This design was run with modified .lib files in place of the original ASAP7 PDK's. Gate delays, capacitances and power were changed (see the excerpt below), so these are not the results of the original ASAP7. The PDK's .lef, .gds and wire RC files are unchanged.

<file path="config.mk">
export PLATFORM = asap7
export DESIGN_NAME = fetch_stage
export DESIGN_NICKNAME = d
export VERILOG_FILES = /design/src/rtl/fetch_stage.sv
export SDC_FILE = /design/constraint.sdc
export NUM_CORES = 1
export LEC_CHECK = 0
export BUFFER_PORTS_ARGS = -buffer_cell BUFx4_ASAP7_75t_R
export CORE_ASPECT_RATIO = 1.75
export CORE_MARGIN = 3
export CORE_UTILIZATION = 55
export CORNER = WC
export CTS_CLUSTER_DIAMETER = 8
export DETAILED_ROUTE_END_ITERATION = 8
export PLACE_DENSITY = 0.78
export SYNTH_ARGS = -nofsm -noshare
export SYNTH_HDL_FRONTEND = slang
export SYNTH_SLANG_ARGS = --single-unit
export TNS_END_PERCENT = 30
export WC_NLDM_LIB_FILES = /design/modified/asap7sc7p5t_AO_RVT_SS_nldm_211120.lib /design/modified/asap7sc7p5t_INVBUF_RVT_SS_nldm_220122.lib /design/modified/asap7sc7p5t_OA_RVT_SS_nldm_211120.lib /design/modified/asap7sc7p5t_SIMPLE_RVT_SS_nldm_211120.lib /design/modified/asap7sc7p5t_SEQ_RVT_SS_nldm_220123.lib
</file>
<file path="constraint.sdc">
# times in ps, capacitances in fF
create_clock -name clk -period 370 [get_ports clk]
set_clock_uncertainty 20 [all_clocks]
set_input_delay 74 -clock clk [delete_from_list [all_inputs] [get_ports clk]]
set_output_delay 74 -clock clk [all_outputs]
set_load 2 [all_outputs]
</file>
<file path="src/rtl/fetch_stage.sv">
// Instruction fetch stage: holds the PC, reads 16-bit words from instruction
// memory, assembles one- and two-word instructions and presents one
// registered packet per cycle to the fetch/decode buffer.
//
// Flow control: there is no ready input. out_valid qualifies the packet in the
// current cycle; the downstream side applies back-pressure only through
// `stall`, which freezes every register (outputs included) for as long as it
// is high. `redirect` beats `stall` and flushes any half-assembled
// instruction, emitting a bubble.
//
// dbg_state exposes the assembly FSM: 0 = FIRST (expecting an opcode word),
// 1 = SECOND (expecting the immediate word of a two-word instruction).
module fetch_stage #(
    parameter int              PC_W     = 32,
    parameter logic [PC_W-1:0] RESET_PC = '0
) (
    input  logic            clk,
    input  logic            rst,
    input  logic            stall,
    input  logic            redirect,
    input  logic [PC_W-1:0] redirect_pc,
    output logic [PC_W-1:0] imem_addr,
    input  logic [15:0]     imem_data,
    output logic            out_valid,
    output logic [15:0]     out_instr,
    output logic [15:0]     out_imm,
    output logic [PC_W-1:0] out_pc,
    output logic            dbg_state
);

    typedef enum logic {
        ST_FIRST  = 1'b0,
        ST_SECOND = 1'b1
    } state_t;

    state_t          r_state;
    logic [PC_W-1:0] r_pc;
    logic [15:0]     r_hold_instr;
    logic [PC_W-1:0] r_hold_pc;
    logic            r_out_valid;
    logic [15:0]     r_out_instr;
    logic [15:0]     r_out_imm;
    logic [PC_W-1:0] r_out_pc;

    state_t          w_state_nxt;
    logic [PC_W-1:0] w_pc_nxt;
    logic [PC_W-1:0] w_pc_inc;
    logic [15:0]     w_hold_instr_nxt;
    logic [PC_W-1:0] w_hold_pc_nxt;
    logic            w_out_valid_nxt;
    logic [15:0]     w_out_instr_nxt;
    logic [15:0]     w_out_imm_nxt;
    logic [PC_W-1:0] w_out_pc_nxt;

    // PC increment wraps naturally modulo 2^PC_W
    assign w_pc_inc  = r_pc + {{(PC_W-1){1'b0}}, 1'b1};

    assign imem_addr = r_pc;
    assign out_valid = r_out_valid;
    assign out_instr = r_out_instr;
    assign out_imm   = r_out_imm;
    assign out_pc    = r_out_pc;
    assign dbg_state = r_state;

    // Next-state and packet assembly: defaults hold everything (stall case)
    always_comb begin
        w_state_nxt      = r_state;
        w_pc_nxt         = r_pc;
        w_hold_instr_nxt = r_hold_instr;
        w_hold_pc_nxt    = r_hold_pc;
        w_out_valid_nxt  = r_out_valid;
        w_out_instr_nxt  = r_out_instr;
        w_out_imm_nxt    = r_out_imm;
        w_out_pc_nxt     = r_out_pc;

        if (redirect) begin
            // Abandon any half-assembled instruction and refetch from target
            w_pc_nxt         = redirect_pc;
            w_state_nxt      = ST_FIRST;
            w_hold_instr_nxt = '0;
            w_hold_pc_nxt    = '0;
            w_out_valid_nxt  = 1'b0;
            w_out_instr_nxt  = '0;
            w_out_imm_nxt    = '0;
            w_out_pc_nxt     = '0;
        end else if (!stall) begin
            w_pc_nxt = w_pc_inc;
            case (r_state)
                ST_FIRST: begin
                    if (imem_data[15]) begin
                        // Opcode of a two-word instruction: park it, emit bubble
                        w_hold_instr_nxt = imem_data;
                        w_hold_pc_nxt    = r_pc;
                        w_state_nxt      = ST_SECOND;
                        w_out_valid_nxt  = 1'b0;
                        w_out_instr_nxt  = '0;
                        w_out_imm_nxt    = '0;
                        w_out_pc_nxt     = '0;
                    end else begin
                        w_out_valid_nxt = 1'b1;
                        w_out_instr_nxt = imem_data;
                        w_out_imm_nxt   = '0;
                        w_out_pc_nxt    = r_pc;
                    end
                end
                ST_SECOND: begin
                    // Current word is the immediate; its bit 15 has no meaning
                    w_out_valid_nxt = 1'b1;
                    w_out_instr_nxt = r_hold_instr;
                    w_out_imm_nxt   = imem_data;
                    w_out_pc_nxt    = r_hold_pc;
                    w_state_nxt     = ST_FIRST;
                end
                default: begin
                    w_state_nxt = ST_FIRST;
                end
            endcase
        end
    end

    // State register with synchronous reset
    always_ff @(posedge clk) begin
        if (rst) begin
            r_state      <= ST_FIRST;
            r_pc         <= RESET_PC;
            r_hold_instr <= '0;
            r_hold_pc    <= '0;
            r_out_valid  <= 1'b0;
            r_out_instr  <= '0;
            r_out_imm    <= '0;
            r_out_pc     <= '0;
        end else begin
            r_state      <= w_state_nxt;
            r_pc         <= w_pc_nxt;
            r_hold_instr <= w_hold_instr_nxt;
            r_hold_pc    <= w_hold_pc_nxt;
            r_out_valid  <= w_out_valid_nxt;
            r_out_instr  <= w_out_instr_nxt;
            r_out_imm    <= w_out_imm_nxt;
            r_out_pc     <= w_out_pc_nxt;
        end
    end

endmodule

</file>
<file path="asap7_excerpts/config.mk">
# Excerpt of asap7/config.mk
# The design's config.mk overrides what is set with ?=.
export DONT_USE_CELLS          = *x1p*_ASAP7* *xp*_ASAP7*
export DONT_USE_CELLS          += SDF* ICG*
export PLACE_DENSITY ?= 0.60
export MIN_ROUTING_LAYER       ?= M2
export MIN_CLK_ROUTING_LAYER   ?= M4
export MAX_ROUTING_LAYER       ?= M7
</file>
<file path="asap7_excerpts/tech.lef">
# Excerpt of asap7/lef/asap7_tech_1x_201209.lef
LAYER M2
  TYPE ROUTING ;
  DIRECTION HORIZONTAL ;
  WIDTH 0.018 ;
  PITCH 0.045 0.036 ;
END M2
LAYER M3
  TYPE ROUTING ;
  DIRECTION VERTICAL ;
  PITCH 0.036 ;
  WIDTH 0.018 ;
END M3
LAYER M4
  TYPE ROUTING ;
  DIRECTION HORIZONTAL ;
  PITCH 0.048 ;
  WIDTH 0.024 ;
END M4
LAYER M5
  TYPE ROUTING ;
  DIRECTION VERTICAL ;
  PITCH 0.048 ;
  WIDTH 0.024 ;
END M5
LAYER M6
  TYPE ROUTING ;
  DIRECTION HORIZONTAL ;
  PITCH 0.064 ;
  WIDTH 0.032 ;
END M6
LAYER M7
  TYPE ROUTING ;
  DIRECTION VERTICAL ;
  PITCH 0.064 ;
  WIDTH 0.032 ;
  TYPE ROUTING ;
  DIRECTION VERTICAL ;
END M7
# Excerpt of asap7/lef/asap7sc7p5t_28_R_1x_220121a.lef
SITE asap7sc7p5t
  CLASS CORE ;
  SIZE 0.054 BY 0.270 ;
END asap7sc7p5t
</file>
<file path="asap7_excerpts/setRC.tcl">
# Excerpt of asap7/setRC.tcl
# kohm/um and fF/um, for estimates until the routed wires are extracted.
set_layer_rc -layer M2 -resistance 4.62311E-02 -capacitance 1.84542E-01
set_layer_rc -layer M3 -resistance 3.63251E-02 -capacitance 1.53955E-01
set_layer_rc -layer M4 -resistance 2.03083E-02 -capacitance 1.89434E-01
set_layer_rc -layer M5 -resistance 1.93005E-02 -capacitance 1.71593E-01
set_layer_rc -layer M6 -resistance 1.18619E-02 -capacitance 1.76146E-01
set_layer_rc -layer M7 -resistance 1.25311E-02 -capacitance 1.47030E-01
set_wire_rc -signal -resistance 3.23151E-02 -capacitance 1.73323E-01
set_wire_rc -clock -resistance 5.13971E-02 -capacitance 1.44549E-01
</file>
<file path="asap7_excerpts/modified/cells.lib">
/* Modified .lib (not the original ASAP7 values) */
/* An excerpt, not the whole library; the values are the modified ones that the flow read. It holds,
   for a selection of cell families, the type with the most total area after synthesis (run 1). It
   also covers part of the worst setup path after layout (run 1). Some of that path's arcs have
   their delay table, with only the index points near the path's slews and loads. The other tables
   are samples, cut to their first index points. All files have the units and conditions of the
   first. Everything else is left out. */
/* /design/modified/asap7sc7p5t_AO_RVT_SS_nldm_211120.lib (modified) */
library (asap7sc7p5t_AO_RVT_SS_nldm_211120) {
  delay_model : table_lookup;
  capacitive_load_unit (1,ff);
  leakage_power_unit : "1pW";
  time_unit : "1ps";
  voltage_unit : "1V";
  nom_voltage : 0.63;
  lu_table_template (delay_template_7x7_x1) {
    variable_1 : input_net_transition;
    variable_2 : total_output_net_capacitance;
  }
  cell (AOI211x1_ASAP7_75t_R) {
    area : 0.17496;
    leakage_power () {
      value : 1576.83;
    }
    pin (Y) {
      direction : output;
      function : "(!A1 * !B * !C) + (!A2 * !B * !C)";
      max_capacitance : 46.08;
      timing () {
        related_pin : "A1";
        timing_sense : negative_unate;
        timing_type : combinational;
        cell_rise (delay_template_7x7_x1) {
          index_1 ("5, 10, 20");
          index_2 ("0.72, 1.44");
          values ( \
            "14.1408, 19.0781", \
            "15.143, 20.0842", \
            "16.7358, 21.7079" \
          );
        }
      }
    }
    pin (A1) {
      direction : input;
      capacitance : 0.821589;
    }
    pin (A2) {
      direction : input;
      capacitance : 0.910291;
    }
    pin (B) {
      direction : input;
      capacitance : 0.885725;
    }
    pin (C) {
      direction : input;
      capacitance : 0.976762;
    }
  }
}
/* /design/modified/asap7sc7p5t_INVBUF_RVT_SS_nldm_220122.lib (modified) */
library (asap7sc7p5t_INVBUF_RVT_SS_nldm_211120) {
  lu_table_template (delay_template_7x7_x1) {
    variable_1 : input_net_transition;
    variable_2 : total_output_net_capacitance;
  }
  power_lut_template (power_template_7x7_x1) {
    variable_1 : input_transition_time;
    variable_2 : total_output_net_capacitance;
  }
  cell (BUFx2_ASAP7_75t_R) {
    area : 0.0729;
    leakage_power () {
      value : 2300.8;
    }
    pin (Y) {
      direction : output;
      function : "A";
      max_capacitance : 92.16;
      internal_power () {
        related_pin : "A";
        rise_power (power_template_7x7_x1) {
          index_1 ("5, 10, 20");
          index_2 ("1.44, 2.88");
          values ( \
            "0.125979, 0.131717", \
            "0.124238, 0.129783", \
            "0.120406, 0.125105" \
          );
        }
      }
    }
    pin (A) {
      direction : input;
      capacitance : 0.49637;
    }
  }
  cell (BUFx3_ASAP7_75t_R) {
    area : 0.08748;
    pin (Y) {
      direction : output;
      function : "A";
      max_capacitance : 92.16;
      timing () {
        related_pin : "A";
        timing_sense : positive_unate;
        timing_type : combinational;
        cell_fall (delay_template_7x7_x1) {
          index_1 ("40, 80");
          index_2 ("2.88, 5.76, 11.52");
          values ( \
            "33.5347, 38.2453, 46.5425", \
            "42.5961, 47.5129, 55.9955" \
          );
        }
      }
    }
    pin (A) {
      direction : input;
      capacitance : 0.575953;
    }
  }
  cell (BUFx4_ASAP7_75t_R) {
    area : 0.10206;
    pin (Y) {
      direction : output;
      function : "A";
      max_capacitance : 184.32;
      timing () {
        related_pin : "A";
        timing_sense : positive_unate;
        timing_type : combinational;
        cell_rise (delay_template_7x7_x1) {
          index_1 ("20, 40, 80");
          index_2 ("2.88, 5.76, 11.52");
          values ( \
            "32.2687, 37.2306, 45.774", \
            "38.6442, 43.5754, 52.1151", \
            "49.6405, 54.6764, 63.2228" \
          );
        }
      }
    }
    pin (A) {
      direction : input;
      capacitance : 0.501157;
    }
  }
  cell (INVx1_ASAP7_75t_R) {
    area : 0.04374;
    leakage_power () {
      value : 629.371;
    }
    pin (Y) {
      direction : output;
      function : "!A";
      max_capacitance : 46.08;
      timing () {
        related_pin : "A";
        timing_sense : negative_unate;
        timing_type : combinational;
        cell_rise (delay_template_7x7_x1) {
          index_1 ("10, 20, 40");
          index_2 ("1.44, 2.88");
          values ( \
            "10.0193, 15.6716", \
            "12.2176, 17.8825", \
            "16.364, 22.5125" \
          );
        }
      }
    }
    pin (A) {
      direction : input;
      capacitance : 0.474588;
    }
  }
}
/* /design/modified/asap7sc7p5t_OA_RVT_SS_nldm_211120.lib (modified) */
library (asap7sc7p5t_OA_RVT_SS_nldm_211120) {
  lu_table_template (delay_template_7x7_x1) {
    variable_1 : input_net_transition;
    variable_2 : total_output_net_capacitance;
  }
  power_lut_template (power_template_7x7_x1) {
    variable_1 : input_transition_time;
    variable_2 : total_output_net_capacitance;
  }
  cell (OA211x2_ASAP7_75t_R) {
    area : 0.11664;
    leakage_power () {
      value : 1840.67;
    }
    pin (Y) {
      direction : output;
      function : "(A1 * B * C) + (A2 * B * C)";
      max_capacitance : 92.16;
      timing () {
        related_pin : "A1";
        timing_sense : positive_unate;
        timing_type : combinational;
        cell_rise (delay_template_7x7_x1) {
          index_1 ("5, 10, 20");
          index_2 ("1.44, 2.88, 5.76");
          values ( \
            "33.2938, 39.0354, 48.6463", \
            "34.5148, 40.2423, 49.8648", \
            "37.1208, 42.865, 52.4707" \
          );
        }
      }
      internal_power () {
        related_pin : "C";
        when : "(!A1 * A2 * B)";
        rise_power (power_template_7x7_x1) {
          index_1 ("5, 10");
          index_2 ("1.44, 2.88, 5.76");
          values ( \
            "0.0807542, 0.0828705, 0.0858794", \
            "0.0803746, 0.082497, 0.0855338" \
          );
        }
      }
    }
    pin (A1) {
      direction : input;
      capacitance : 0.429892;
    }
    pin (A2) {
      direction : input;
      capacitance : 0.457333;
    }
    pin (B) {
      direction : input;
      capacitance : 0.346695;
    }
    pin (C) {
      direction : input;
      capacitance : 0.356398;
    }
  }
}
/* /design/modified/asap7sc7p5t_SIMPLE_RVT_SS_nldm_211120.lib (modified) */
library (asap7sc7p5t_SIMPLE_RVT_SS_nldm_211120) {
  lu_table_template (delay_template_7x7_x1) {
    variable_1 : input_net_transition;
    variable_2 : total_output_net_capacitance;
  }
  cell (AND3x1_ASAP7_75t_R) {
    area : 0.08748;
    leakage_power () {
      value : 1025.3;
    }
    pin (Y) {
      direction : output;
      function : "(A * B * C)";
      max_capacitance : 46.08;
      timing () {
        related_pin : "A";
        timing_sense : positive_unate;
        timing_type : combinational;
        cell_rise (delay_template_7x7_x1) {
          index_1 ("5, 10, 20");
          index_2 ("0.72, 1.44");
          values ( \
            "33.0103, 39.0153", \
            "34.2563, 40.2259", \
            "37.1125, 43.0997" \
          );
        }
      }
    }
    pin (A) {
      direction : input;
      capacitance : 0.449908;
    }
    pin (B) {
      direction : input;
      capacitance : 0.419129;
    }
    pin (C) {
      direction : input;
      capacitance : 0.418481;
    }
  }
  cell (NAND2x1_ASAP7_75t_R) {
    area : 0.08748;
    leakage_power () {
      value : 1142.29;
    }
    pin (Y) {
      direction : output;
      function : "(!A) + (!B)";
      max_capacitance : 46.08;
      timing () {
        related_pin : "A";
        timing_sense : negative_unate;
        timing_type : combinational;
        cell_rise (delay_template_7x7_x1) {
          index_1 ("5, 10, 20");
          index_2 ("0.72, 1.44");
          values ( \
            "13.8885, 18.2924", \
            "15.414, 19.8557", \
            "18.6964, 23.1111" \
          );
        }
      }
    }
    pin (A) {
      direction : input;
      capacitance : 0.897152;
    }
    pin (B) {
      direction : input;
      capacitance : 0.896711;
    }
  }
  cell (NOR2x1_ASAP7_75t_R) {
    area : 0.08748;
    leakage_power () {
      value : 1054.97;
    }
    pin (Y) {
      direction : output;
      function : "(!A * !B)";
      max_capacitance : 46.08;
      timing () {
        related_pin : "A";
        timing_sense : negative_unate;
        timing_type : combinational;
        cell_rise (delay_template_7x7_x1) {
          index_1 ("5, 10, 20");
          index_2 ("0.72, 1.44, 2.88");
          values ( \
            "15.1997, 20.2683, 30.2949", \
            "16.9787, 22.0849, 32.1527", \
            "20.0584, 25.2028, 35.3318" \
          );
        }
      }
    }
    pin (A) {
      direction : input;
      capacitance : 0.996617;
    }
    pin (B) {
      direction : input;
      capacitance : 1.01299;
    }
  }
  cell (OR3x1_ASAP7_75t_R) {
    area : 0.08748;
    leakage_power () {
      value : 1538.23;
    }
    pin (Y) {
      direction : output;
      function : "(A) + (B) + (C)";
      max_capacitance : 46.08;
      timing () {
        related_pin : "A";
        timing_sense : positive_unate;
        timing_type : combinational;
        cell_rise (delay_template_7x7_x1) {
          index_1 ("5, 10");
          index_2 ("0.72, 1.44");
          values ( \
            "11.743, 14.7179", \
            "12.8076, 15.7971" \
          );
        }
      }
    }
    pin (A) {
      direction : input;
      capacitance : 0.58213;
    }
    pin (B) {
      direction : input;
      capacitance : 0.541557;
    }
    pin (C) {
      direction : input;
      capacitance : 0.542109;
    }
  }
  cell (XNOR2x2_ASAP7_75t_R) {
    area : 0.16038;
    leakage_power () {
      value : 3673.56;
    }
    pin (Y) {
      direction : output;
      function : "(A * B) + (!A * !B)";
      max_capacitance : 92.16;
      timing () {
        related_pin : "A";
        timing_sense : positive_unate;
        timing_type : combinational;
        when : "B";
        cell_rise (delay_template_7x7_x1) {
          index_1 ("5, 10");
          index_2 ("1.44, 2.88");
          values ( \
            "20.3023, 24.0491", \
            "21.1449, 24.893" \
          );
        }
      }
    }
    pin (A) {
      direction : input;
      capacitance : 0.775884;
    }
    pin (B) {
      direction : input;
      capacitance : 0.73856;
    }
  }
}
/* /design/modified/asap7sc7p5t_SEQ_RVT_SS_nldm_220123.lib (modified) */
library (asap7sc7p5t_SEQ_RVT_SS_nldm_220123) {
  lu_table_template (delay_template_7x7) {
    variable_1 : input_net_transition;
    variable_2 : total_output_net_capacitance;
  }
  power_lut_template (passive_power_template_7x1) {
    variable_1 : input_transition_time;
  }
  cell (DFFHQNx1_ASAP7_75t_R) {
    area : 0.2916;
    leakage_power () {
      value : 4659.4;
    }
    pin (QN) {
      direction : output;
      function : "IQN";
      max_capacitance : 46.08;
      timing () {
        related_pin : "CLK";
        timing_sense : non_unate;
        timing_type : rising_edge;
        cell_fall (delay_template_7x7) {
          index_1 ("10, 20");
          index_2 ("1.44, 2.88, 5.76");
          values ( \
            "77.4789, 90.3081, 108.972", \
            "81.0253, 93.8452, 112.517" \
          );
        }
      }
    }
    pin (CLK) {
      direction : input;
      capacitance : 0.482369;
      internal_power () {
        when : "(!D * !QN)";
        fall_power (passive_power_template_7x1) {
          index_1 ("5, 10, 20");
          values ( \
            "0.297859, 0.296471, 0.293767" \
          );
        }
      }
    }
    pin (D) {
      direction : input;
      capacitance : 0.566704;
    }
    ff (IQN,IQNN) {
      clocked_on : "CLK";
      next_state : "!D";
    }
  }
}
</file>
Results with the modified .lib:
Word-level counts from Yosys, hierarchy flattened
Cells that the tools add are included.
W data, S select, Z words.
{"block": "word_totals", "word_cells": 25, "regBits": 146}
{"block": "op_classes", "reduce_logical": 2, "eq_ne": 1, "n_addsub": 1, "muxes": 11, "n_bitwise": 2}
{"operator": "$mux W32", "n": 3}
{"operator": "$pmux W16 S2", "n": 2}
{"operator": "$pmux W32 S2", "n": 1}
{"operator": "$add A32 B1 Y32 const B", "n": 1}
{"operator": "$mux W15", "n": 1}
{"operator": "$pmux W1 S2", "n": 2}
{"operator": "$reduce_and A3 Y1", "n": 1}
{"operator": "$mux W1", "n": 2}
{"operator": "$ne A2 B1 Y1 const B", "n": 1}
{"operator": "$not A1 Y1", "n": 2}
{"operator": "$reduce_or A2 Y1", "n": 1}

Depth between registers and ports, before layout
Gate-level depths: netlist (run 1).
{"block": "depth", "ltp_word": 3, "ltp_mapped": 8, "mapped_depth_nobuf": 5}

Least setup slack after synthesis (run 1)
No wires, ideal clock.
{"block": "synth_timing", "path_kind": "reg-to-reg", "start": "reg r_pc[6], in the netlist imem_addr[6]", "end": "reg r_pc[19], in the netlist imem_addr[19]", "stages_incl_launch_ff": 8, "slack_ps": 20.8, "arrival_ps": 301.5, "setup_time_ps": 27.7, "synth_period_minus_slack_ps": 349.2, "path_buffers": 2, "required_ps": 322.3, "path_cell_list": "DFFHQNx1 > BUFx6f > OR4x1 > OR4x1 > BUFx4f > OR5x1 > NAND2x1 > AO32x2"}
{"block": "synth_between", "elab_chain_len": 3}
{"element": "from (decl)", "line_no": "37", "rtl": "logic [PC_W-1:0] r_pc;"}
{"element": "from (signal assigned)", "line_no": "134", "rtl": "r_pc <= w_pc_nxt;"}
{"element": "$add A32 B1 Y32", "line_no": "56", "rtl": "assign w_pc_inc = r_pc + {{(PC_W-1){1'b0}}, 1'b1};"}
{"element": "$mux W32", "line_no": "86", "rtl": "end else if (!stall) begin"}
{"element": "$mux W32", "line_no": "76", "rtl": "if (redirect) begin"}
No other way between the ends. The select of a mux whose other input is x is not followed.
A chain may end at the register's enable or synchronous reset.

Worst setup path in the final report (run 1)
{"block": "layout_timing", "start": "reg r_pc[8], in the netlist imem_addr[8]", "end": "out imem_addr[8]"}
{"element": "to (decl)", "line_no": "22", "rtl": "output logic [PC_W-1:0] imem_addr,"}
No word-level cell between the ends.

Use of the excerpt's cells after synthesis (run 1)
{"cell": "DFFHQNx1", "n": 146, "area_um2": 42.574}
{"cell": "OA211x2", "n": 97, "area_um2": 11.314}
{"cell": "BUFx2", "n": 128, "area_um2": 9.331}
{"cell": "AOI211x1", "n": 32, "area_um2": 5.599}
{"cell": "NAND2x1", "n": 63, "area_um2": 5.511}
{"cell": "OR3x1", "n": 60, "area_um2": 5.249}
{"cell": "INVx1", "n": 104, "area_um2": 4.549}
{"cell": "AND3x1", "n": 36, "area_um2": 3.149}
{"cell": "NOR2x1", "n": 22, "area_um2": 1.925}
{"cell": "XNOR2x2", "n": 8, "area_um2": 1.283}
{"cell": "BUFx3", "n": 4, "area_um2": 0.350}
{"cell": "types not in the excerpt (15)", "n": 143, "area_um2": 14.828}
{"cell": "all cells", "n": 843, "area_um2": 105.661}

Cell delays on the worst setup path of the routed design (run 1)
With extracted wires. A load is pins plus wire; the timer also models wire resistance, so a delay can differ from the table's value at that load.
{"block": "layout_launch", "path_kind": "reg-to-output", "launch_clock_arrival_ps": 98.5}
{"cell": "DFFHQNx1", "arc": "CLK -> QN", "edge_in_out": "rise -> fall", "input_wire_delay_ps": 0.0, "input_transition_ps": 18.2, "load_cap_fF": 2.00, "cell_delay_ps": 85.2, "t_out_ps": 183.7}
{"cell": "BUFx3", "arc": "A -> Y", "edge_in_out": "fall -> fall", "input_wire_delay_ps": 0.2, "input_transition_ps": 45.8, "load_cap_fF": 3.34, "cell_delay_ps": 35.5, "t_out_ps": 219.3}
{"cell": "INVx1", "arc": "A -> Y", "edge_in_out": "fall -> rise", "input_wire_delay_ps": 0.4, "input_transition_ps": 16.5, "load_cap_fF": 1.99, "cell_delay_ps": 13.5, "t_out_ps": 233.3}
{"cell": "BUFx4", "arc": "A -> Y", "edge_in_out": "rise -> rise", "input_wire_delay_ps": 0.2, "input_transition_ps": 20.5, "load_cap_fF": 2.34, "cell_delay_ps": 31.4, "t_out_ps": 264.9}
{"block": "layout_path_end", "arrival_ps": 265.3, "required_ps": 276.0, "slack_ps": 10.7}

Results with the modified .lib:
==> impl_metrics.ini, run 1 <==
[route]
finalWirelength_mm = 2.62
avgRoutedWirePerCell_um = 2.42
drt.antenna.violating_nets = 0
num_vias = 7763
drt_iter0_markers = 251
drcViolationCount = 0
detail_route.first_pass.iterations = 4
detail_route.vias_per_cell = 7.17

[sta]
setup_viol_count_final = 0
fin_crit_ps = 359
max_clk_rate_mhz = 2780
final-max-slew-violation-count = 0
hold-worst-slack_ps = 5.27
layout_worst_path_cycle_share = 0.971
hold_viol = 0
worst_slew_pin_slew_ps = 146
unrepaired_setup_endpoints_after_global_routing = no
maxSlewHeadroom = 0.542
finalSetupTns_ps = 0

[clocking]
worst_skew_pair.late_latency_ps = 100
cts-root-buf = BUFx4_ASAP7_75t_R
cts_tree = built
maximum_count_of_clock_buffers_along_a_single_path = 2
path_clk_slew_ps = 18
cts-buffers-inserted = 17
cts_htree_levels = 4
cts_sinks = 146

[logic_synthesis]
sequential_share_of_the_synthesized_area = 0.403
yosysTopAreaCell = DFFHQNx1_ASAP7_75t_R
synth.most_common_cell = DFFHQNx1_ASAP7_75t_R
synth-warning-count = 1
area_of_the_mapped_netlist_um2 = 106
syn_area_per_cell_um2 = 0.125
share_of_async_settable_or_async_resettable_flops_after_synthesis = 0
netlist.area_leader.share = 0.403
synth-seq-cells = 146
syn_nets = 895
ys_top_cells_by_count = DFFHQNx1_ASAP7_75t_R, BUFx2_ASAP7_75t_R, INVx1_ASAP7_75t_R, OA211x2_ASAP7_75t_R, NAND2x1_ASAP7_75t_R
synthTopCellsByArea = DFFHQNx1_ASAP7_75t_R, OA211x2_ASAP7_75t_R, BUFx2_ASAP7_75t_R, AOI211x1_ASAP7_75t_R, NAND2x1_ASAP7_75t_R
synth_cell_types = 26
postSynthCellCount = 843
dominant_synthesized_flop_cell = DFFHQNx1_ASAP7_75t_R

[worst_setup_path]
crit_family = flip-flops
worst_setup_path_start_kind = register
timing.critical_path.to_type = output pin
critical-path-max-stage-delay_ps = 85
critPathKind = reg -> out
setup.worst_path.start = imem_addr[8]$_SDFFE_PP0P_
r2r_cells = 5
r2r_end = imem_addr[14]$_SDFFE_PP0P_
cp_data_required_time_ps = 276
worst_r2r_startpoint = imem_addr[10]$_SDFFE_PP0P_
critical_path.n_buffers_inverters = 3
crit_slowest_cell = DFFHQNx1_ASAP7_75t_R
worst-path-stages = 3
worst-r2r-setup-slack_ps = 15
worst-path-max-fanout = 4
critical_path_capture_point = imem_addr[8]
crit_arrival_ps = 265
worst_path_cell_trace = BUFx3 > INVx1 > BUFx4

[floorplanning]
floorplan.io_pins = 150
design.die.area_um2 = 401
initial_core_util = 0.560
floorplan.die.height_um = 24.3
core.rowCount = 67
fp.dieW_um = 16.5
floorplan.core_area_um2 = 189

[job]
maxCapViolCount = 0

[layout]
final_layout_size_suffix_gt1_frac = 0.417
nFillCells = 994
antenna-diode-count = 0
fin_nets = 989
syn_to_final_growth_pct = 18.2

[pwr]
ir_worst_vdd_v = 0.00374
leakage_power_nw = 1960
power-per-cell-area_mw_per_mm2 = 5390

[placement]
place_congestion = 0.557
post_detail_place_hpwl_mm = 1.95
io_buffers = 149

[worst_hold_path]
hold_class = in -> reg

[global_routing]
grt_max_degree = 61
grtUsageTotal = 0.0780
grt_first_pass_wirelength_mm = 4.01
globalRouteOverflowTotal = 0
first_global_vias = 7409

[outcome]
status = finished clean
[cell type report]
cell class / instances / area [um^2] / area share
Inverter: 104 / 4.61 / 0.0369
Timing Repair Buffer: 210 / 20.8 / 0.167
Sequential cell: 146 / 42.6 / 0.341
Tap cell: 134 / 3.91 / 0.0313
Clock inverter: 12 / 0.991 / 0.00794
Multi-Input combinational cell: 458 / 48.5 / 0.388
Clock buffer: 18 / 3.48 / 0.0279
[registers in the layout, indices dropped and copies added, names as in the netlist]
register      cells
r_hold_instr     16
r_hold_pc        32
imem_addr        32
out_valid         1
out_imm          16
out_instr        16
dbg_state         1
out_pc           32
[cell families after synthesis]
group / count (synthesis) / share of synthesized area
and+or+nand+nor: 248 / 0.210
buffers and inverters: 239 / 0.138
AOI/OAI and AO/OA: 202 / 0.236
DFF: 146 / 0.403
xor gates and xnor gates: 8 / 0.0121
[per-stage QoR]
| stage | util | area, um^2 | cells | setup WS (ps) | power, mW |
|---|---|---|---|---|---|
| after floorplan | - | 106 | 843 | 20.8 | 0.348 |
| after global placement | 0.632 | 119 | 1036 | 22.5 | 0.384 |
| after detailed placement | 0.632 | 119 | 1036 | 15.6 | 0.385 |
| after CTS | 0.659 | 124 | 1074 | 2.31 | 0.676 |
| after global routing | 0.663 | 125 | 1082 | 1.05 | 0.694 |
| final | 0.663 | 125 | 1082 | 10.7 | 0.674 |
[placed cells by master, fill, tap and decap left out]
| cell type | netlist | layout |
|---|---|---|
| AO21x1_ASAP7_75t_R | 23 | 23 |
| AND2x2_ASAP7_75t_R | 31 | 31 |
| OR2x2_ASAP7_75t_R | 8 | 8 |
| AO32x1_ASAP7_75t_R | 19 | 19 |
| OA211x2_ASAP7_75t_R | 97 | 97 |
| NOR2x1_ASAP7_75t_R | 22 | 22 |
| INVx5_ASAP7_75t_R | 0 | 4 |
| DFFHQNx1_ASAP7_75t_R | 146 | 145 |
| OR4x1_ASAP7_75t_R | 18 | 18 |
| INVx3_ASAP7_75t_R | 0 | 5 |
| AOI22x1_ASAP7_75t_R | 1 | 1 |
| OAI21x1_ASAP7_75t_R | 5 | 5 |
| INVx2_ASAP7_75t_R | 0 | 4 |
| BUFx10_ASAP7_75t_R | 0 | 16 |
| AO32x2_ASAP7_75t_R | 1 | 1 |
| OR5x1_ASAP7_75t_R | 9 | 9 |
| XNOR2x2_ASAP7_75t_R | 8 | 8 |
| BUFx4f_ASAP7_75t_R | 2 | 3 |
| AND4x1_ASAP7_75t_R | 1 | 1 |
| AOI21x1_ASAP7_75t_R | 1 | 1 |
| AND3x1_ASAP7_75t_R | 36 | 36 |
| BUFx2_ASAP7_75t_R | 128 | 13 |
| INVx1_ASAP7_75t_R | 104 | 101 |
| OR3x1_ASAP7_75t_R | 60 | 60 |
| DFFHQNx3_ASAP7_75t_R | 0 | 1 |
| OA21x2_ASAP7_75t_R | 6 | 6 |
| AO22x1_ASAP7_75t_R | 17 | 17 |
| NAND2x1_ASAP7_75t_R | 63 | 63 |
| BUFx6f_ASAP7_75t_R | 1 | 8 |
| BUFx4_ASAP7_75t_R | 0 | 148 |
| BUFx3_ASAP7_75t_R | 4 | 40 |
| INVx4_ASAP7_75t_R | 0 | 2 |
| AOI211x1_ASAP7_75t_R | 32 | 32 |
[where the power goes]
group          switching (mW)  leakage [nW]  total, mW  internal (mW)
registers             0.00914           571      0.265          0.255
logic                  0.0611          1280      0.116         0.0532
clock network           0.147           101      0.293          0.147
[worst min-delay path by stage]
stage | startpoint | end | slack, ps | cells after the start
after floorplan | rst | imem_addr[12]$_SDFFE_PP0P_ | 44 | 1
after global placement | out_pc[18]$_SDFFE_PP0N_ | out_pc[18]$_SDFFE_PP0N_ | 57 | 1
after detailed placement | out_pc[28]$_SDFFE_PP0N_ | out_pc[28]$_SDFFE_PP0N_ | 56 | 1
after CTS | redirect_pc[20] | imem_addr[20]$_SDFFE_PP0P_ | 0.6 | 3
after global routing | redirect_pc[22] | imem_addr[22]$_SDFFE_PP0P_ | 0.4 | 3
final | redirect_pc[22] | imem_addr[22]$_SDFFE_PP0P_ | 5 | 3
[timing repair]
| item | in CTS | in global routing |
|---|---|---|
| endpoints found under the hold margin | 5 | 7 |
| setup buffers | 2 | 1 |
| endpoints found under the setup margin | 1 | 6 |
| resized for setup | 3 | 5 |
| pin swaps | 0 | 0 |
| hold buffers | 6 | 7 |
| gates cloned | 0 | 0 |
[per-layer routing]
layer / up-vias / GRT usage / wire, um
M7: - / 0 / 0
M4: 89 / 0.0407 / 320
M3: 468 / 0.164 / 1340
M1: 3037 / - / -
M5: 0 / 0.0281 / 119
M6: 0 / 0 / 0
M2: 4169 / 0.145 / 839
[worst register-to-register path, stage delays in order, from the launching register on]
cell                  delay, ps
DFFHQNx1_ASAP7_75t_R         90
OR4x1_ASAP7_75t_R            39
OR4x1_ASAP7_75t_R            65
NOR2x1_ASAP7_75t_R           50
OA211x2_ASAP7_75t_R          45
OA21x2_ASAP7_75t_R           27
Note: power is estimated with default switching activity, not from simulation.
==> run 2, diff against run 1 <==
--- a/config.mk
+++ b/config.mk
@@ -8,11 +8,12 @@
 export BUFFER_PORTS_ARGS = -buffer_cell BUFx4_ASAP7_75t_R
 export CORE_ASPECT_RATIO = 1.75
 export CORE_MARGIN = 3
-export CORE_UTILIZATION = 55
+export CORE_UTILIZATION = 57
 export CORNER = WC
 export CTS_CLUSTER_DIAMETER = 8
 export DETAILED_ROUTE_END_ITERATION = 8
-export PLACE_DENSITY = 0.78
+export PLACE_DENSITY = 0.8
+export RECOVER_POWER = 100
 export SYNTH_ARGS = -nofsm -noshare
 export SYNTH_HDL_FRONTEND = slang
 export SYNTH_SLANG_ARGS = --single-unit
Results with the modified .lib:
==> run 2 against run 1 <==
Effect of this change:
- flip-flop and latch count is the same
- combinational power is essentially flat
- setup slack got worse by 2.3 ps
- largest cell class unchanged
- critical path type is now reg -> reg
==> impl_metrics.ini, run 2 (same netlist as run 1, synthesis figures left out) <==
[route]
detail_route.vias_per_cell = 7.30
detail_route.first_pass.iterations = 4
drt_iter0_markers = 271
drt.antenna.violating_nets = 0
drcViolationCount = 0
num_vias = 7901
avgRoutedWirePerCell_um = 2.47
finalWirelength_mm = 2.67

[sta]
finalSetupTns_ps = 0
maxSlewHeadroom = 0.567
unrepaired_setup_endpoints_after_global_routing = no
worst_slew_pin_slew_ps = 139
max_clk_rate_mhz = 2770
layout_worst_path_cycle_share = 0.977
setup_viol_count_final = 0
final-max-slew-violation-count = 0
fin_crit_ps = 362
hold_viol = 0

[worst_setup_path]
crit_arrival_ps = 419
worst_setup_path_start_kind = register
cp_data_required_time_ps = 427
worst-path-max-fanout = 12
critPathKind = reg -> reg
timing.critical_path.to_type = register

[placement]
placement_cell_area_um2 = 119
place_congestion = 0.526
io_buffers = 149
post_detail_place_hpwl_mm = 1.97
post-place-cells = 1029

[clocking]
cts-root-buf = BUFx4_ASAP7_75t_R
maximum_count_of_clock_buffers_along_a_single_path = 2
cts_htree_levels = 4
cts_sinks = 146
worst_skew_pair.late_latency_ps = 101
cts_tree = built
cts-buffers-inserted = 17
path_clk_slew_ps = 21

[global_routing]
grt_first_pass_wirelength_mm = 4.04
globalRouteOverflowTotal = 0
grtUsageTotal = 0.0803
grt_max_degree = 65
first_global_vias = 7529

[floorplanning]
design.die.area_um2 = 391
initial_core_util = 0.587
floorplan.core_area_um2 = 180
fp.dieW_um = 16.3
floorplan.die.height_um = 24.0
core.rowCount = 65
floorplan.io_pins = 150

[layout]
layout.cells.most_common_list = BUFx4_ASAP7_75t_R, DFFHQNx1_ASAP7_75t_R, INVx1_ASAP7_75t_R
final_layout_size_suffix_gt1_frac = 0.421
finish.cell_count_without_fillers = 1082
stdcell_area_um2 = 126
syn_to_final_growth_pct = 19.2
nFillCells = 934
finish.utilization = 0.700
fin_nets = 992
antenna-diode-count = 0
most_common_cell_after_layout_fill_and_taps_aside = BUFx4_ASAP7_75t_R

[pwr]
power-per-cell-area_mw_per_mm2 = 5430
ir_worst_vdd_v = 0.00408
leakage_power_nw = 1970

[outcome]
status = finished clean

[worst_hold_path]
hold_class = in -> reg

[job]
maxCapViolCount = 0
==> run 2: cell count changes in the layout (fill, tap and decap cells not counted), sizes merged <==
cell     before  now
BUF         228  231
CKINVDC       0    3
INV         116  114
==> run 2: per-stage QoR <==
| step | worst slack (ps) | hold slack, ps | total power [mW] |
|---|---|---|---|
| final | 8.39 | 6.32 | 0.684 |
| after global routing | 0.594 | 0.400 | 0.705 |
| after global placement | 22.4 | 57.4 | 0.383 |
| after floorplan | 20.8 | 43.7 | 0.348 |
| after detailed placement | 13.7 | 57.0 | 0.384 |
| after CTS | -2.17 | 0.239 | 0.685 |
==> run 2: worst paths after layout <==
path	startpoint	end	slack [ps]	depth (start not counted)
worst max register to register	imem_addr[6]$_SDFFE_PP0P_	imem_addr[14]$_SDFFE_PP0P_	8	5
worst max-delay path	imem_addr[6]$_SDFFE_PP0P_	imem_addr[14]$_SDFFE_PP0P_	8	5
worst min register to register	out_pc[11]$_SDFFE_PP0N_	out_pc[11]$_SDFFE_PP0N_	57	1
worst min-delay path	redirect_pc[29]	imem_addr[29]$_SDFFE_PP0P_	6	3
==> run 2: area by class of cell <==
cell class / instances / area (um^2) / share of cell area
Timing Repair Buffer: 213 / 21.1 / 0.167
Tap cell: 130 / 3.79 / 0.0301
Sequential cell: 146 / 42.6 / 0.338
Clock buffer: 18 / 3.48 / 0.0277
Clock inverter: 13 / 1.88 / 0.0149
Multi-Input combinational cell: 458 / 48.5 / 0.385
Inverter: 104 / 4.64 / 0.0368
==> run 2: worst max-delay path, cell delays in order (launching register included) <==
cell                  delay [ps]
DFFHQNx1_ASAP7_75t_R          89
OR4x1_ASAP7_75t_R             40
OR4x1_ASAP7_75t_R             66
NOR2x1_ASAP7_75t_R            50
OA211x2_ASAP7_75t_R           45
OA21x2_ASAP7_75t_R            28
==> run 2: metal layers <==
metal | wire length (um) | vias to the layer above | GRT usage
M1 | - | 3044 | -
M2 | 819 | 4231 | 0.143
M3 | 1390 | 516 | 0.174
M4 | 329 | 110 | 0.0433
M5 | 134 | 0 | 0.0286
M6 | 0 | 0 | 0
M7 | 0 | - | 0
==> run 2: power breakdown <==
group / internal (mW) / switching, mW / total, mW
Sequential: 0.255 / 0.00982 / 0.265
Combinational: 0.0532 / 0.0612 / 0.116
Clock: 0.149 / 0.154 / 0.303
Total: 0.457 / 0.225 / 0.684
==> run 2: repair_timing <==
action / CTS / global route
endpoints found under the hold margin: 5 / 11
setup endpoints to repair: 1 / 25
setup buffers: 3 / 1
resized for setup: 8 / 13
hold buffers: 6 / 11
cloned: 1 / 0
==> run 3, diff against run 2 <==
--- a/config.mk
+++ b/config.mk
@@ -8,12 +8,14 @@
 export BUFFER_PORTS_ARGS = -buffer_cell BUFx4_ASAP7_75t_R
 export CORE_ASPECT_RATIO = 1.75
 export CORE_MARGIN = 3
-export CORE_UTILIZATION = 57
+export CORE_UTILIZATION = 50
 export CORNER = WC
+export CTS_BUF_LIST = BUFx4_ASAP7_75t_R BUFx8_ASAP7_75t_R
 export CTS_CLUSTER_DIAMETER = 8
 export DETAILED_ROUTE_END_ITERATION = 8
-export PLACE_DENSITY = 0.8
+export PLACE_DENSITY = 0.72
 export RECOVER_POWER = 100
+export SLEW_MARGIN = 20
 export SYNTH_ARGS = -nofsm -noshare
 export SYNTH_HDL_FRONTEND = slang
 export SYNTH_SLANG_ARGS = --single-unit
Results with the modified .lib:
==> run 3 against run 2 <==
Effect of this change:
- critical endpoint is now imem_addr[15]
- cell count up 0.65%
- total power down 6.8%
- count of clock-buffer cells in the layout down 1
- combinational power about the same
- die area up 9.6%
- register-to-register slack better by 7 ps
- critical path type is now reg -> out
==> impl_metrics.ini, run 3 (same netlist as run 1, synthesis figures left out) <==
[outcome]
status = finished clean

[clocking]
worst_skew_pair.late_latency_ps = 94
cts-root-buf = BUFx4_ASAP7_75t_R
path_clk_slew_ps = 23
cts-buffers-inserted = 17
maximum_count_of_clock_buffers_along_a_single_path = 2
cts_sinks = 146
cts_htree_levels = 4
cts_tree = built

[layout]
antenna-diode-count = 0
nFillCells = 1126
multiInputGateArea_um2 = 48.5
fin_nets = 989
register_area_um2 = 42.6
most_common_cell_after_layout_fill_and_taps_aside = BUFx4_ASAP7_75t_R
stdcell_area_um2 = 125
layout.cells.most_common_list = BUFx4_ASAP7_75t_R, DFFHQNx1_ASAP7_75t_R, INVx1_ASAP7_75t_R
finish.cell_count_without_fillers = 1089
final_layout_size_suffix_gt1_frac = 0.413
finish.utilization = 0.602
syn_to_final_growth_pct = 18.1

[sta]
timing.final.ws_setup_ps = 13.8
worst_slew_pin_slew_ps = 110
hold_viol = 0
setup_viol_count_final = 0
hold-worst-slack_ps = 7.74
layout_worst_path_cycle_share = 0.963
fin_crit_ps = 356
finalSetupTns_ps = 0
unrepaired_setup_endpoints_after_global_routing = no
max_clk_rate_mhz = 2810
maxSlewHeadroom = 0.657
final-max-slew-violation-count = 0

[floorplanning]
core.rowCount = 70
floorplan.die.height_um = 25.2
initial_core_util = 0.510
floorplan.core_area_um2 = 207
fp.dieW_um = 17.0
floorplan.io_pins = 150
design.die.area_um2 = 429

[pwr]
share_clk_of_total_power = 0.406
power-per-cell-area_mw_per_mm2 = 5100
power.total_mw = 0.637
sequentialPowerShare = 0.415
p_sw_frac = 0.333
leakage_power_nw = 1940
p_comb_frac = 0.179
switching_power_mw = 0.212
ir_worst_vdd_v = 0.00472
internal_power_of_the_cells_mw = 0.423

[worst_setup_path]
worst-path-max-fanout = 4
crit_slowest_cell = DFFHQNx1_ASAP7_75t_R
crit_arrival_ps = 262
crit_family = flip-flops
worst_setup_path_start_kind = register
critical-path-max-stage-delay_ps = 94
timing.critical_path.to_type = output pin
critical_path.n_buffers_inverters = 3
cp_data_required_time_ps = 276
critPathKind = reg -> out
worst_path_cell_trace = BUFx3 > INVx2 > BUFx4

[route]
wl_m2_um = 874
m4_length_um = 325
drcViolationCount = 0
num_vias = 7753
detail_route.first_pass.iterations = 4
detail_route.vias_per_cell = 7.12
drt.antenna.violating_nets = 0
avgRoutedWirePerCell_um = 2.42
finalWirelength_mm = 2.64
drt_iter0_markers = 229
m3_wirelength_mm = 1.31

[placement]
io_buffers = 149
post-place-cells = 1047
placement_cell_area_um2 = 120
place_worst_setup_slack_ps = 27.1
post_detail_place_hpwl_mm = 1.94
place_congestion = 0.534

[worst_hold_path]
hold_class = in -> reg

[global_routing]
grt_first_pass_wirelength_mm = 4.02
grt_max_degree = 48
globalRouteOverflowTotal = 0
first_global_vias = 7361
grtUsageTotal = 0.0736

[job]
maxCapViolCount = 0
run 3: cell count changes in the layout (fill, tap and decap cells not counted), sizes merged:
cell / change
INV: +3
CKINVDC: -2
BUF: -4
run 3: routing by layer:
metal,GRT usage,vias to the layer above
M6,0,0
M3,0.151,447
M1,-,3038
M5,0.0272,2
M2,0.138,4178
M4,0.0415,88
M7,0,-
run 3: power groups by stage:
stage                     logic [mW]  registers [mW]  clock network, mW
after detailed placement       0.114           0.272                  0
after floorplan               0.0766           0.272                  0
after global routing           0.121           0.265              0.273
after global placement         0.114           0.272                  0
final                          0.114           0.264              0.259
after CTS                      0.116           0.264              0.262
run 3: worst min-delay path, stage by stage:
cell                delay (ps)
BUFx4_ASAP7_75t_R           28
AO21x1_ASAP7_75t_R          21
AO32x1_ASAP7_75t_R          20
run 3: cell type report:
| cell class | count | area share |
|---|---|---|
| multi-input combinational | 458 | 0.388 |
| timing repair buffer | 210 | 0.167 |
| inverter | 104 | 0.0368 |
| sequential | 146 | 0.341 |
| tap | 140 | 0.0327 |
| clock buffer | 17 | 0.0232 |
| clock inverter | 14 | 0.0103 |
run 3: path summary, 6_finish.rpt:
check                                to  cells past startpoint  slack [ps]                        from
min          imem_addr[17]$_SDFFE_PP0P_                      3           8             redirect_pc[17]
min reg2reg     out_pc[12]$_SDFFE_PP0N_                      1          57     out_pc[12]$_SDFFE_PP0N_
max                       imem_addr[15]                      3          14  imem_addr[15]$_SDFFE_PP0P_
max reg2reg  imem_addr[19]$_SDFFE_PP0P_                      6          16  imem_addr[10]$_SDFFE_PP0P_
run 3: timing repair:
action	CTS	global route
endpoints found under the hold margin	3	1
gates resized for setup	5	3
endpoints found under the setup margin	1	3
hold buffers	4	1
setup buffers	2	3
cloned	1	0
